[src/rtl/sram_table_arb_if.sv]
// Request/response bundle for the segment-table arbiter: AW/AR lookup ports,
// the config port, the SRAM macro port and the init_done status flag.
interface sram_table_arb_if #(
  parameter int ADDR_W = 16,
  parameter int DATA_W = 23
);
  logic              aw_req;
  logic [ADDR_W-1:0] aw_addr;
  logic              aw_gnt;
  logic              aw_rsp_valid;
  logic [DATA_W-1:0] aw_rsp_data;

  logic              ar_req;
  logic [ADDR_W-1:0] ar_addr;
  logic              ar_gnt;
  logic              ar_rsp_valid;
  logic [DATA_W-1:0] ar_rsp_data;

  logic              cfg_req;
  logic              cfg_we;
  logic [ADDR_W-1:0] cfg_addr;
  logic [DATA_W-1:0] cfg_wdata;
  logic              cfg_gnt;
  logic              cfg_rvalid;
  logic [DATA_W-1:0] cfg_rdata;

  logic              sram_en;
  logic              sram_we;
  logic [ADDR_W-1:0] sram_addr;
  logic [DATA_W-1:0] sram_wdata;
  logic [DATA_W-1:0] sram_rdata;

  logic              init_done;

  // The arbiter side.
  modport slave (
    input  aw_req, aw_addr, ar_req, ar_addr,
    input  cfg_req, cfg_we, cfg_addr, cfg_wdata, sram_rdata,
    output aw_gnt, aw_rsp_valid, aw_rsp_data,
    output ar_gnt, ar_rsp_valid, ar_rsp_data,
    output cfg_gnt, cfg_rvalid, cfg_rdata,
    output sram_en, sram_we, sram_addr, sram_wdata, init_done
  );

  // The requesters plus the SRAM macro.
  modport master (
    output aw_req, aw_addr, ar_req, ar_addr,
    output cfg_req, cfg_we, cfg_addr, cfg_wdata, sram_rdata,
    input  aw_gnt, aw_rsp_valid, aw_rsp_data,
    input  ar_gnt, ar_rsp_valid, ar_rsp_data,
    input  cfg_gnt, cfg_rvalid, cfg_rdata,
    input  sram_en, sram_we, sram_addr, sram_wdata, init_done
  );
endinterface

[src/rtl/sram_table_arb.sv]
// Single-port SRAM segment-table arbiter: clears the table after reset, then
// shares the SRAM between cfg and AW/AR lookups. Optional: SRAM_TABLE_ARB_STATS_EN.
module sram_table_arb #(
  parameter int ADDR_W     = 16,
  parameter int DATA_W     = 23,
  parameter int INIT_DEPTH = 2**ADDR_W
) (
  input  logic               clk,
  input  logic               rst_n,
  sram_table_arb_if.slave    bus
`ifdef SRAM_TABLE_ARB_STATS_EN
  ,
  input  logic               stat_clr,
  output logic [15:0]        stat_conflicts
`endif
);

  typedef enum logic {ST_INIT, ST_RUN} state_e;

  localparam logic [ADDR_W-1:0] LAST_IDX     = ADDR_W'(INIT_DEPTH - 1);
  localparam logic [2:0]        STARVE_LIMIT = 3'd4;

  state_e            state;
  logic [ADDR_W-1:0] init_idx;
  logic              init_go;
  logic              init_done_q;
  logic [2:0]        starve_cnt;
  logic              rr_ptr;       // 0: AW has priority, 1: AR has priority
  logic              aw_rv, ar_rv, cfg_rv;

  logic in_run, lookup_pend, force_lookup;
  logic gnt_aw, gnt_ar, gnt_cfg;

  assign in_run       = (state == ST_RUN);
  assign lookup_pend  = bus.aw_req | bus.ar_req;
  assign force_lookup = lookup_pend && (starve_cnt == STARVE_LIMIT);

  assign gnt_cfg = in_run && bus.cfg_req && !force_lookup;
  assign gnt_aw  = in_run && !gnt_cfg && bus.aw_req && (!bus.ar_req || !rr_ptr);
  assign gnt_ar  = in_run && !gnt_cfg && bus.ar_req && (!bus.aw_req ||  rr_ptr);

  assign bus.aw_gnt  = gnt_aw;
  assign bus.ar_gnt  = gnt_ar;
  assign bus.cfg_gnt = gnt_cfg;

  // init_go holds off the clear sweep for the first cycle after reset, so the
  // SRAM port stays quiet while rst_n is low.
  always_comb begin
    // NOTE: every output gets a default first so no path leaves it unassigned (no latch).
    bus.sram_en    = 1'b0;
    bus.sram_we    = 1'b0;
    bus.sram_addr  = '0;
    bus.sram_wdata = '0;
    if (state == ST_INIT && init_go) begin
      bus.sram_en   = 1'b1;
      bus.sram_we   = 1'b1;
      bus.sram_addr = init_idx;
    end else if (gnt_cfg) begin
      bus.sram_en    = 1'b1;
      bus.sram_we    = bus.cfg_we;
      bus.sram_addr  = bus.cfg_addr;
      bus.sram_wdata = bus.cfg_we ? bus.cfg_wdata : '0;
    end else if (gnt_aw) begin
      bus.sram_en   = 1'b1;
      bus.sram_addr = bus.aw_addr;
    end else if (gnt_ar) begin
      bus.sram_en   = 1'b1;
      bus.sram_addr = bus.ar_addr;
    end
  end

  always_ff @(posedge clk or negedge rst_n) begin
    if (!rst_n) begin
      state       <= ST_INIT;
      init_idx    <= '0;
      init_go     <= 1'b0;
      init_done_q <= 1'b0;
      starve_cnt  <= '0;
      rr_ptr      <= 1'b0;
      aw_rv       <= 1'b0;
      ar_rv       <= 1'b0;
      cfg_rv      <= 1'b0;
    end else begin
      // NOTE: non-blocking assignments so every register samples pre-edge values.
      init_go <= 1'b1;
      aw_rv   <= gnt_aw;
      ar_rv   <= gnt_ar;
      cfg_rv  <= gnt_cfg && !bus.cfg_we;
      case (state)
        ST_INIT: begin
          if (init_go) begin
            if (init_idx == LAST_IDX) begin
              state       <= ST_RUN;
              init_done_q <= 1'b1;
              init_idx    <= '0;
            end else begin
              init_idx <= init_idx + 1'b1;
            end
          end
        end
        ST_RUN: begin
          // Starvation counter tracks cfg wins against a waiting lookup.
          if (gnt_aw || gnt_ar) begin
            starve_cnt <= '0;
            rr_ptr     <= gnt_aw;
          end else if (!lookup_pend) begin
            starve_cnt <= '0;
          end else if (gnt_cfg) begin
            starve_cnt <= starve_cnt + 1'b1;
          end
        end
      endcase
    end
  end

  assign bus.init_done    = init_done_q;
  assign bus.aw_rsp_valid = aw_rv;
  assign bus.ar_rsp_valid = ar_rv;
  assign bus.cfg_rvalid   = cfg_rv;
  assign bus.aw_rsp_data  = aw_rv  ? bus.sram_rdata : '0;
  assign bus.ar_rsp_data  = ar_rv  ? bus.sram_rdata : '0;
  assign bus.cfg_rdata    = cfg_rv ? bus.sram_rdata : '0;

`ifdef SRAM_TABLE_ARB_STATS_EN
  logic [15:0] conflict_cnt;
  logic        multi_req;

  assign multi_req = (bus.aw_req & bus.ar_req) | (bus.aw_req & bus.cfg_req) |
                     (bus.ar_req & bus.cfg_req);

  always_ff @(posedge clk or negedge rst_n) begin
    if (!rst_n) begin
      conflict_cnt <= '0;
    end else if (stat_clr) begin
      conflict_cnt <= '0;
    end else if (in_run && multi_req && conflict_cnt != 16'hFFFF) begin
      conflict_cnt <= conflict_cnt + 16'd1;
    end
  end

  assign stat_conflicts = conflict_cnt;
`endif

endmodule

[src/flat_wrapper.sv]
// flat-port wrapper written by rule: the top's interface ports become plain ports
module sram_table_arb_flat 
#(
  parameter int ADDR_W     = 16,
  parameter int DATA_W     = 23,
  parameter int INIT_DEPTH = 2**ADDR_W
)
  (clk, rst_n, bus_aw_req, bus_aw_addr, bus_ar_req, bus_ar_addr, bus_cfg_req, bus_cfg_we, bus_cfg_addr, bus_cfg_wdata, bus_sram_rdata, bus_aw_gnt, bus_aw_rsp_valid, bus_aw_rsp_data, bus_ar_gnt, bus_ar_rsp_valid, bus_ar_rsp_data, bus_cfg_gnt, bus_cfg_rvalid, bus_cfg_rdata, bus_sram_en, bus_sram_we, bus_sram_addr, bus_sram_wdata, bus_init_done);
  sram_table_arb_if #(.ADDR_W(ADDR_W), .DATA_W(DATA_W)) bus_i ();
  input  logic clk;
  input  logic rst_n;
  input wire logic [$bits(bus_i.aw_req)-1:0] bus_aw_req;
  input wire logic [$bits(bus_i.aw_addr)-1:0] bus_aw_addr;
  input wire logic [$bits(bus_i.ar_req)-1:0] bus_ar_req;
  input wire logic [$bits(bus_i.ar_addr)-1:0] bus_ar_addr;
  input wire logic [$bits(bus_i.cfg_req)-1:0] bus_cfg_req;
  input wire logic [$bits(bus_i.cfg_we)-1:0] bus_cfg_we;
  input wire logic [$bits(bus_i.cfg_addr)-1:0] bus_cfg_addr;
  input wire logic [$bits(bus_i.cfg_wdata)-1:0] bus_cfg_wdata;
  input wire logic [$bits(bus_i.sram_rdata)-1:0] bus_sram_rdata;
  output wire logic [$bits(bus_i.aw_gnt)-1:0] bus_aw_gnt;
  output wire logic [$bits(bus_i.aw_rsp_valid)-1:0] bus_aw_rsp_valid;
  output wire logic [$bits(bus_i.aw_rsp_data)-1:0] bus_aw_rsp_data;
  output wire logic [$bits(bus_i.ar_gnt)-1:0] bus_ar_gnt;
  output wire logic [$bits(bus_i.ar_rsp_valid)-1:0] bus_ar_rsp_valid;
  output wire logic [$bits(bus_i.ar_rsp_data)-1:0] bus_ar_rsp_data;
  output wire logic [$bits(bus_i.cfg_gnt)-1:0] bus_cfg_gnt;
  output wire logic [$bits(bus_i.cfg_rvalid)-1:0] bus_cfg_rvalid;
  output wire logic [$bits(bus_i.cfg_rdata)-1:0] bus_cfg_rdata;
  output wire logic [$bits(bus_i.sram_en)-1:0] bus_sram_en;
  output wire logic [$bits(bus_i.sram_we)-1:0] bus_sram_we;
  output wire logic [$bits(bus_i.sram_addr)-1:0] bus_sram_addr;
  output wire logic [$bits(bus_i.sram_wdata)-1:0] bus_sram_wdata;
  output wire logic [$bits(bus_i.init_done)-1:0] bus_init_done;
  assign bus_i.aw_req = bus_aw_req;
  assign bus_i.aw_addr = bus_aw_addr;
  assign bus_i.ar_req = bus_ar_req;
  assign bus_i.ar_addr = bus_ar_addr;
  assign bus_i.cfg_req = bus_cfg_req;
  assign bus_i.cfg_we = bus_cfg_we;
  assign bus_i.cfg_addr = bus_cfg_addr;
  assign bus_i.cfg_wdata = bus_cfg_wdata;
  assign bus_i.sram_rdata = bus_sram_rdata;
  assign bus_aw_gnt = bus_i.aw_gnt;
  assign bus_aw_rsp_valid = bus_i.aw_rsp_valid;
  assign bus_aw_rsp_data = bus_i.aw_rsp_data;
  assign bus_ar_gnt = bus_i.ar_gnt;
  assign bus_ar_rsp_valid = bus_i.ar_rsp_valid;
  assign bus_ar_rsp_data = bus_i.ar_rsp_data;
  assign bus_cfg_gnt = bus_i.cfg_gnt;
  assign bus_cfg_rvalid = bus_i.cfg_rvalid;
  assign bus_cfg_rdata = bus_i.cfg_rdata;
  assign bus_sram_en = bus_i.sram_en;
  assign bus_sram_we = bus_i.sram_we;
  assign bus_sram_addr = bus_i.sram_addr;
  assign bus_sram_wdata = bus_i.sram_wdata;
  assign bus_init_done = bus_i.init_done;
  sram_table_arb #(.ADDR_W(ADDR_W), .DATA_W(DATA_W), .INIT_DEPTH(INIT_DEPTH)) u_core (.clk(clk), .rst_n(rst_n), .bus(bus_i));
endmodule
[config.mk]
export PLATFORM = asap7
export DESIGN_NAME = sram_table_arb_flat
export DESIGN_NICKNAME = d
export VERILOG_FILES = /design/src/rtl/sram_table_arb_if.sv /design/src/rtl/sram_table_arb.sv /design/src/flat_wrapper.sv
export SDC_FILE = /design/constraint.sdc
export NUM_CORES = 1
export LEC_CHECK = 0
export ABC_AREA = 0
export BUFFER_PORTS_ARGS = -buffer_cell BUFx4_ASAP7_75t_R
export CAP_MARGIN = 0
export CORE_MARGIN = 0.5
export CORE_UTILIZATION = 45
export CORNER = BC
export CTS_BUF_LIST = BUFx2_ASAP7_75t_R BUFx4_ASAP7_75t_R BUFx8_ASAP7_75t_R
export CTS_CLUSTER_SIZE = 8
export DETAILED_ROUTE_END_ITERATION = 12
export GPL_TIMING_DRIVEN = 0
export PLACE_DENSITY = 0.9
export SLEW_MARGIN = 10
export SYNTH_ARGS = -nofsm -noshare
export SYNTH_HDL_FRONTEND = slang
export SYNTH_SLANG_ARGS = --single-unit
[constraint.sdc]
# times in ps, capacitances in fF
create_clock -name clk -period 305 [get_ports clk]
set_input_delay 15.25 -clock clk [delete_from_list [all_inputs] [get_ports clk]]
set_output_delay 15.25 -clock clk [all_outputs]
set_load 5 [all_outputs]
# Word level (Yosys, flattened, before mapping)
# Index checks and enable logic that the tools add are counted.
totals:
  ff_bits: 26
  in_bits: 100
  output_inout_bits: 117
  word_cells: 62
op_classes:
  addsub: 2
  n_eq_ne: 3
  n_mux: 23
  bitwise: 2
  n_reduce_logical: 23
ops:
  columns: ["operator", "n"]
  rows:
  - ["$mux W23", 6]
  - ["$mux W16", 5]
  - ["$add A16 B1 Y16 const B", 1]
  - ["$eq A16 B16 Y1 const B", 1]
  - ["$logic_and A1 B1 Y1", 10]
  - ["$mux W1", 9]
  - ["$mux W3", 3]
  - ["$logic_not A1 Y1", 6]
  - ["$reduce_and A2 Y1", 3]
  - ["$add A3 B1 Y3 const B", 1]
  - ["$eq A3 B3 Y1 const B", 1]
  - ["$logic_or A1 B1 Y1", 3]
  - ["$ne A3 B3 Y1 const B", 1]
  - ["$reduce_and A3 Y1", 1]
  - ["$not A1 Y1", 1]
  - ["$or A1 B1 Y1", 1]

# Longest topological paths before layout
logic_depth:
  word_depth: 12
  mapped_depth: 6
  ltp_nobuf: 4

# Least setup slack after synthesis
# OpenSTA, ideal clock, no wires.
synth_timing:
  kind: "register to output"
  from: "register u_core.state (netlist: u_core.in_run)"
  to: "output bus_sram_wdata[10]"
  t_arrival_ps: 192.0
  required_ps: 289.8
  slack_ps: 97.7
  path_stages_with_launch: 7
  n_path_buf: 2
  path_cell_list: "DFFASRHQNx1 > INVx1 > AND2x2 > BUFx2 > AND3x1 > BUFx2 > AND2x2"
synth_via:
  elab_chain_len: 4
  elab_cells_between_ends: 6
  classes_between: "2 x mux; 1 x bitwise; 3 x reduce/logical"
synth_rtl:
  columns: ["item", "line_no", "source"]
  rows:
  - ["start, declared", "sram_table_arb.sv:23", "state_e state;"]
  - ["start signal, assigned", "sram_table_arb.sv:74", "state <= ST_INIT;"]
  - ["start signal, assigned", "sram_table_arb.sv:93", "state <= ST_RUN;"]
  - ["$logic_and A1 B1 Y1 (2 in series)", "sram_table_arb.sv:38", "assign gnt_cfg = in_run && bus.cfg_req && !force_lookup;"]
  - ["$mux W23", "sram_table_arb.sv:58", "end else if (gnt_cfg) begin"]
  - ["$mux W23 (*)", "sram_table_arb.sv:54", "if (state == ST_INIT && init_go) begin"]
  - ["end, declared", "flat_wrapper.sv:33", "output wire logic [$bits(bus_i.sram_wdata)-1:0] bus_sram_wdata;"]
# Mark *: on every way between the ends. The rest lies on a longest branch, timed or not.

# Worst setup path after layout
layout_timing:
  from: "register u_core.state (netlist: u_core.in_run)"
  to: "output bus_sram_wdata[18]"
# Same word-level chain as after synthesis.

==> run summary <==
Peak supply drop = 2.55 mV
Die Wd = 9.46 µm
Max-Cap Viols = 0
DR WL/cell = 1.77 µm
Top cells by area, synth = DFFASRHQNx1 (31%), AND2x2 (28%), AO221x1 (8.2%)
Final Hold Vio Count = 0
Routed Wire Length = 1020 µm
Layout overhead on the synthesized area = 79.6%
Largest net degree at the start of global routing = 27
Mapped Cells = 265
Design Power = 0.365 mW
Max-slew violations = 0
Outcome = completed
Mapped cell area = 32.2 µm²
HP Class = primary input to flop
Leak = 40.5 nW
CTS buffer count = 3
RSZ-0062 raised after global routing = no
Avg Synthesized Cell Area = 0.121 µm²
Worst-Skew Late Latency = 37 ps
Tmin final = 285 ps
GRT Overall Usage = 13.9%
DRT Pass-1 Iters = 4
Switch share = 34.2%
First-pass GRT wire length = 1590 µm
Crit path cell chain = INVx1 -> AND2x2 -> BUFx2 -> AND3x1 -> BUFx2 -> AND2x2 -> BUFx4
Prevailing post-synth register cell = DFFASRHQNx1
H-tree depth reported by CTS = 1
Layout Skew = 2.89 ps
Gpl congestion = 0.546
Tcrit/Tclk final = 93.3%
CTS tree = done
DR vias = 3512
Post-route setup slack = 20.3 ps
Crit end category = output pin
Post-synth top area cell = DFFASRHQNx1
WP data required = 290 ps
Sw Pwr = 0.125 mW
CP arrival = 269 ps
DP HPWL = 886 µm
Vias in the first global route = 3423
Combinational share of power = 45.6%
Clk root buf = BUFx2
Clk slew on worst S/H paths = 30 ps
Share of cells above drive strength 1 = 69.8%
Site Rows = 31
Vias per cell = 6.10
Routed Antenna Nets = 0
Kind of critical path = flop to output pin
Commonest cells post-synth = AND2x2 (102), INVx1 (30), DFFASRHQNx1 (26), AO221x1 (18), AO32x1 (17)
Most common cell in the synthesized netlist = AND2x2
Share of the yosys chip area belonging to registers = 30.6%
Asr flop ratio synth = 100%
Max Buffers Root-to-Sink = 2
Clock share of power = 18.1%
Pwr dens = 6310 nW/µm²
WHS = 5.19 ps
Master of the slowest instance on the critical path = DFFASRHQNx1
Nets = 615
N_diodes = 0
Synth top area share = 30.6%
Post-route setup TNS = 0 ps
Die area = 89.4 µm²
Sequential group share of total power = 36.3%
Height of the die = 9.46 µm
Port Buffers = 216
I/O pin count = 217
DRC = 0
Crit-path max FO = 10
FILL cells = 391
Pre-CTS WS = 66.7 ps
Fmax = 3510 MHz
Setup-failing EPs final = 0
Crit path largest cell delay = 62 ps
Internal cell power = 0.240 mW
Core area = 70.1 µm²
Gr ovfl total = 0
Count of cell types in the netlist = 25
Critical Path Source Type = flop
Slew HR = 73.0%
Initial Util = 45.9%
Initial DRC Count = 64
Worst-margin pin slew = 86.5 ps
Yosys warning count = 1
Sink Count = 26
Flops & latches, synth = 26
## cell families (layout without fill, tap and decap cells)
kind of cell,after synthesis,in the layout,share of synthesized area [%]
AOI/OAI and AO/OA,51,51,19.9
xor gates and xnor gates,10,10,5.12
and+or+nand+nor,129,129,35.9
DFF,26,26,30.6
buffers and inverters,48,271,8.25
other,1,27,0.136
## power groups by stage
stage	Combinational (mW)	Clock, mW	Sequential, mW
final	0.166	0.0661	0.132
after global routing	0.172	0.0696	0.133
after CTS	0.166	0.0659	0.132
after detailed placement	0.165	0	0.135
after global placement	0.162	0	0.134
after floorplan	0.0908	0	0.131
## per-layer routing
metal	wire, µm	track usage (%)	vias to the layer above
M1	-	-	1371
M2	297	27.1	1696
M3	479	29.2	338
M4	165	6.68	105
M5	75	4.58	2
M6	0	0	0
M7	0	0	-
## path summary, 6_finish.rpt
check,to,slack [ps],cells past startpoint,start
setup / recovery,bus_sram_wdata[18],20,7,u_core.in_run$_DFF_PN0_
hold / removal,u_core.bus.cfg_rvalid$_DFF_PN0_,5,4,bus_cfg_we
setup reg to reg,u_core.init_idx[6]$_DFFE_PN0P_,90,5,u_core.in_run$_DFF_PN0_
hold reg to reg,u_core.bus.init_done$_DFFE_PN0P_,38,1,u_core.bus.init_done$_DFFE_PN0P_
max in group asynchronous,u_core.bus.aw_rsp_valid$_DFF_PN0_,271,3,rst_n
min in group asynchronous,u_core.init_idx[5]$_DFFE_PN0P_,11,3,rst_n
## sequential cells by signal, summed over array words and instances, names as in the netlist
signal                   count
u_core.bus.ar_rsp_valid      1
u_core.starve_cnt            3
u_core.init_idx             16
u_core.init_go               1
u_core.rr_ptr                1
u_core.bus.aw_rsp_valid      1
u_core.bus.cfg_rvalid        1
u_core.bus.init_done         1
u_core.in_run                1
## stage by stage
stage | instance area, µm² | util [%] | std cells
floorplan | 33.3 | - | 291
global placement | 57.2 | 81.6 | 569
detailed placement | 57.2 | 81.6 | 569
CTS | 57.8 | 82.5 | 576
global route | 57.8 | 82.5 | 576
finish | 57.8 | 82.5 | 576
## cells in the final DEF (no fill, tap or decap)
cell         Yosys  routed
BUFx4            0     216
OR3x2            2       2
XNOR2x2          7       7
AND2x2         102     102
INVx1           30      30
OR3x1            7       7
OR5x1            2       2
OR2x2            1       1
BUFx3            2       2
OR4x1            6       6
OA211x2          1       1
OAI21x1          6       6
BUFx2           16      22
DFFASRHQNx1     26      26
NAND3x1          1       1
NOR2x1           1       1
AO221x1         18      18
AND4x1           2       2
AND3x1           3       3
XNOR2x1          3       3
AO32x1          17      17
OA21x2           4       4
NAND2x1          2       2
AO21x1           4       4
TIEHIx1          1      27
BUFx8            0       1
AO31x2           1       1
## cell type report
type                            instances  area [µm²]  share of cell area [%]
Tap cell                               62        1.81                    3.13
Buffer                                 18        1.34                    2.32
Sequential cell                        26        9.86                    17.1
Timing Repair Buffer                  219        22.3                    38.5
Multi-Input combinational cell        190        19.6                    34.0
Clock buffer                            4       0.394                   0.681
Tie cell                               27        1.18                    2.04
Inverter                               30        1.31                    2.27
## worst max-delay path: cells and delay by family (launching register included)
kind                   cells  cell delay [ps]
buffers and inverters      4               99
DFF                        1               62
and+or+nand+nor            3               68
## what timing repair did
action / 4_1_cts / 5_1_grt
hold buffers: 3 / 0
gates resized for setup: 0 / 0
setup buffers: 0 / 0
endpoints found under the hold margin: 27 / 0
(Power assumes the default switching activity.)
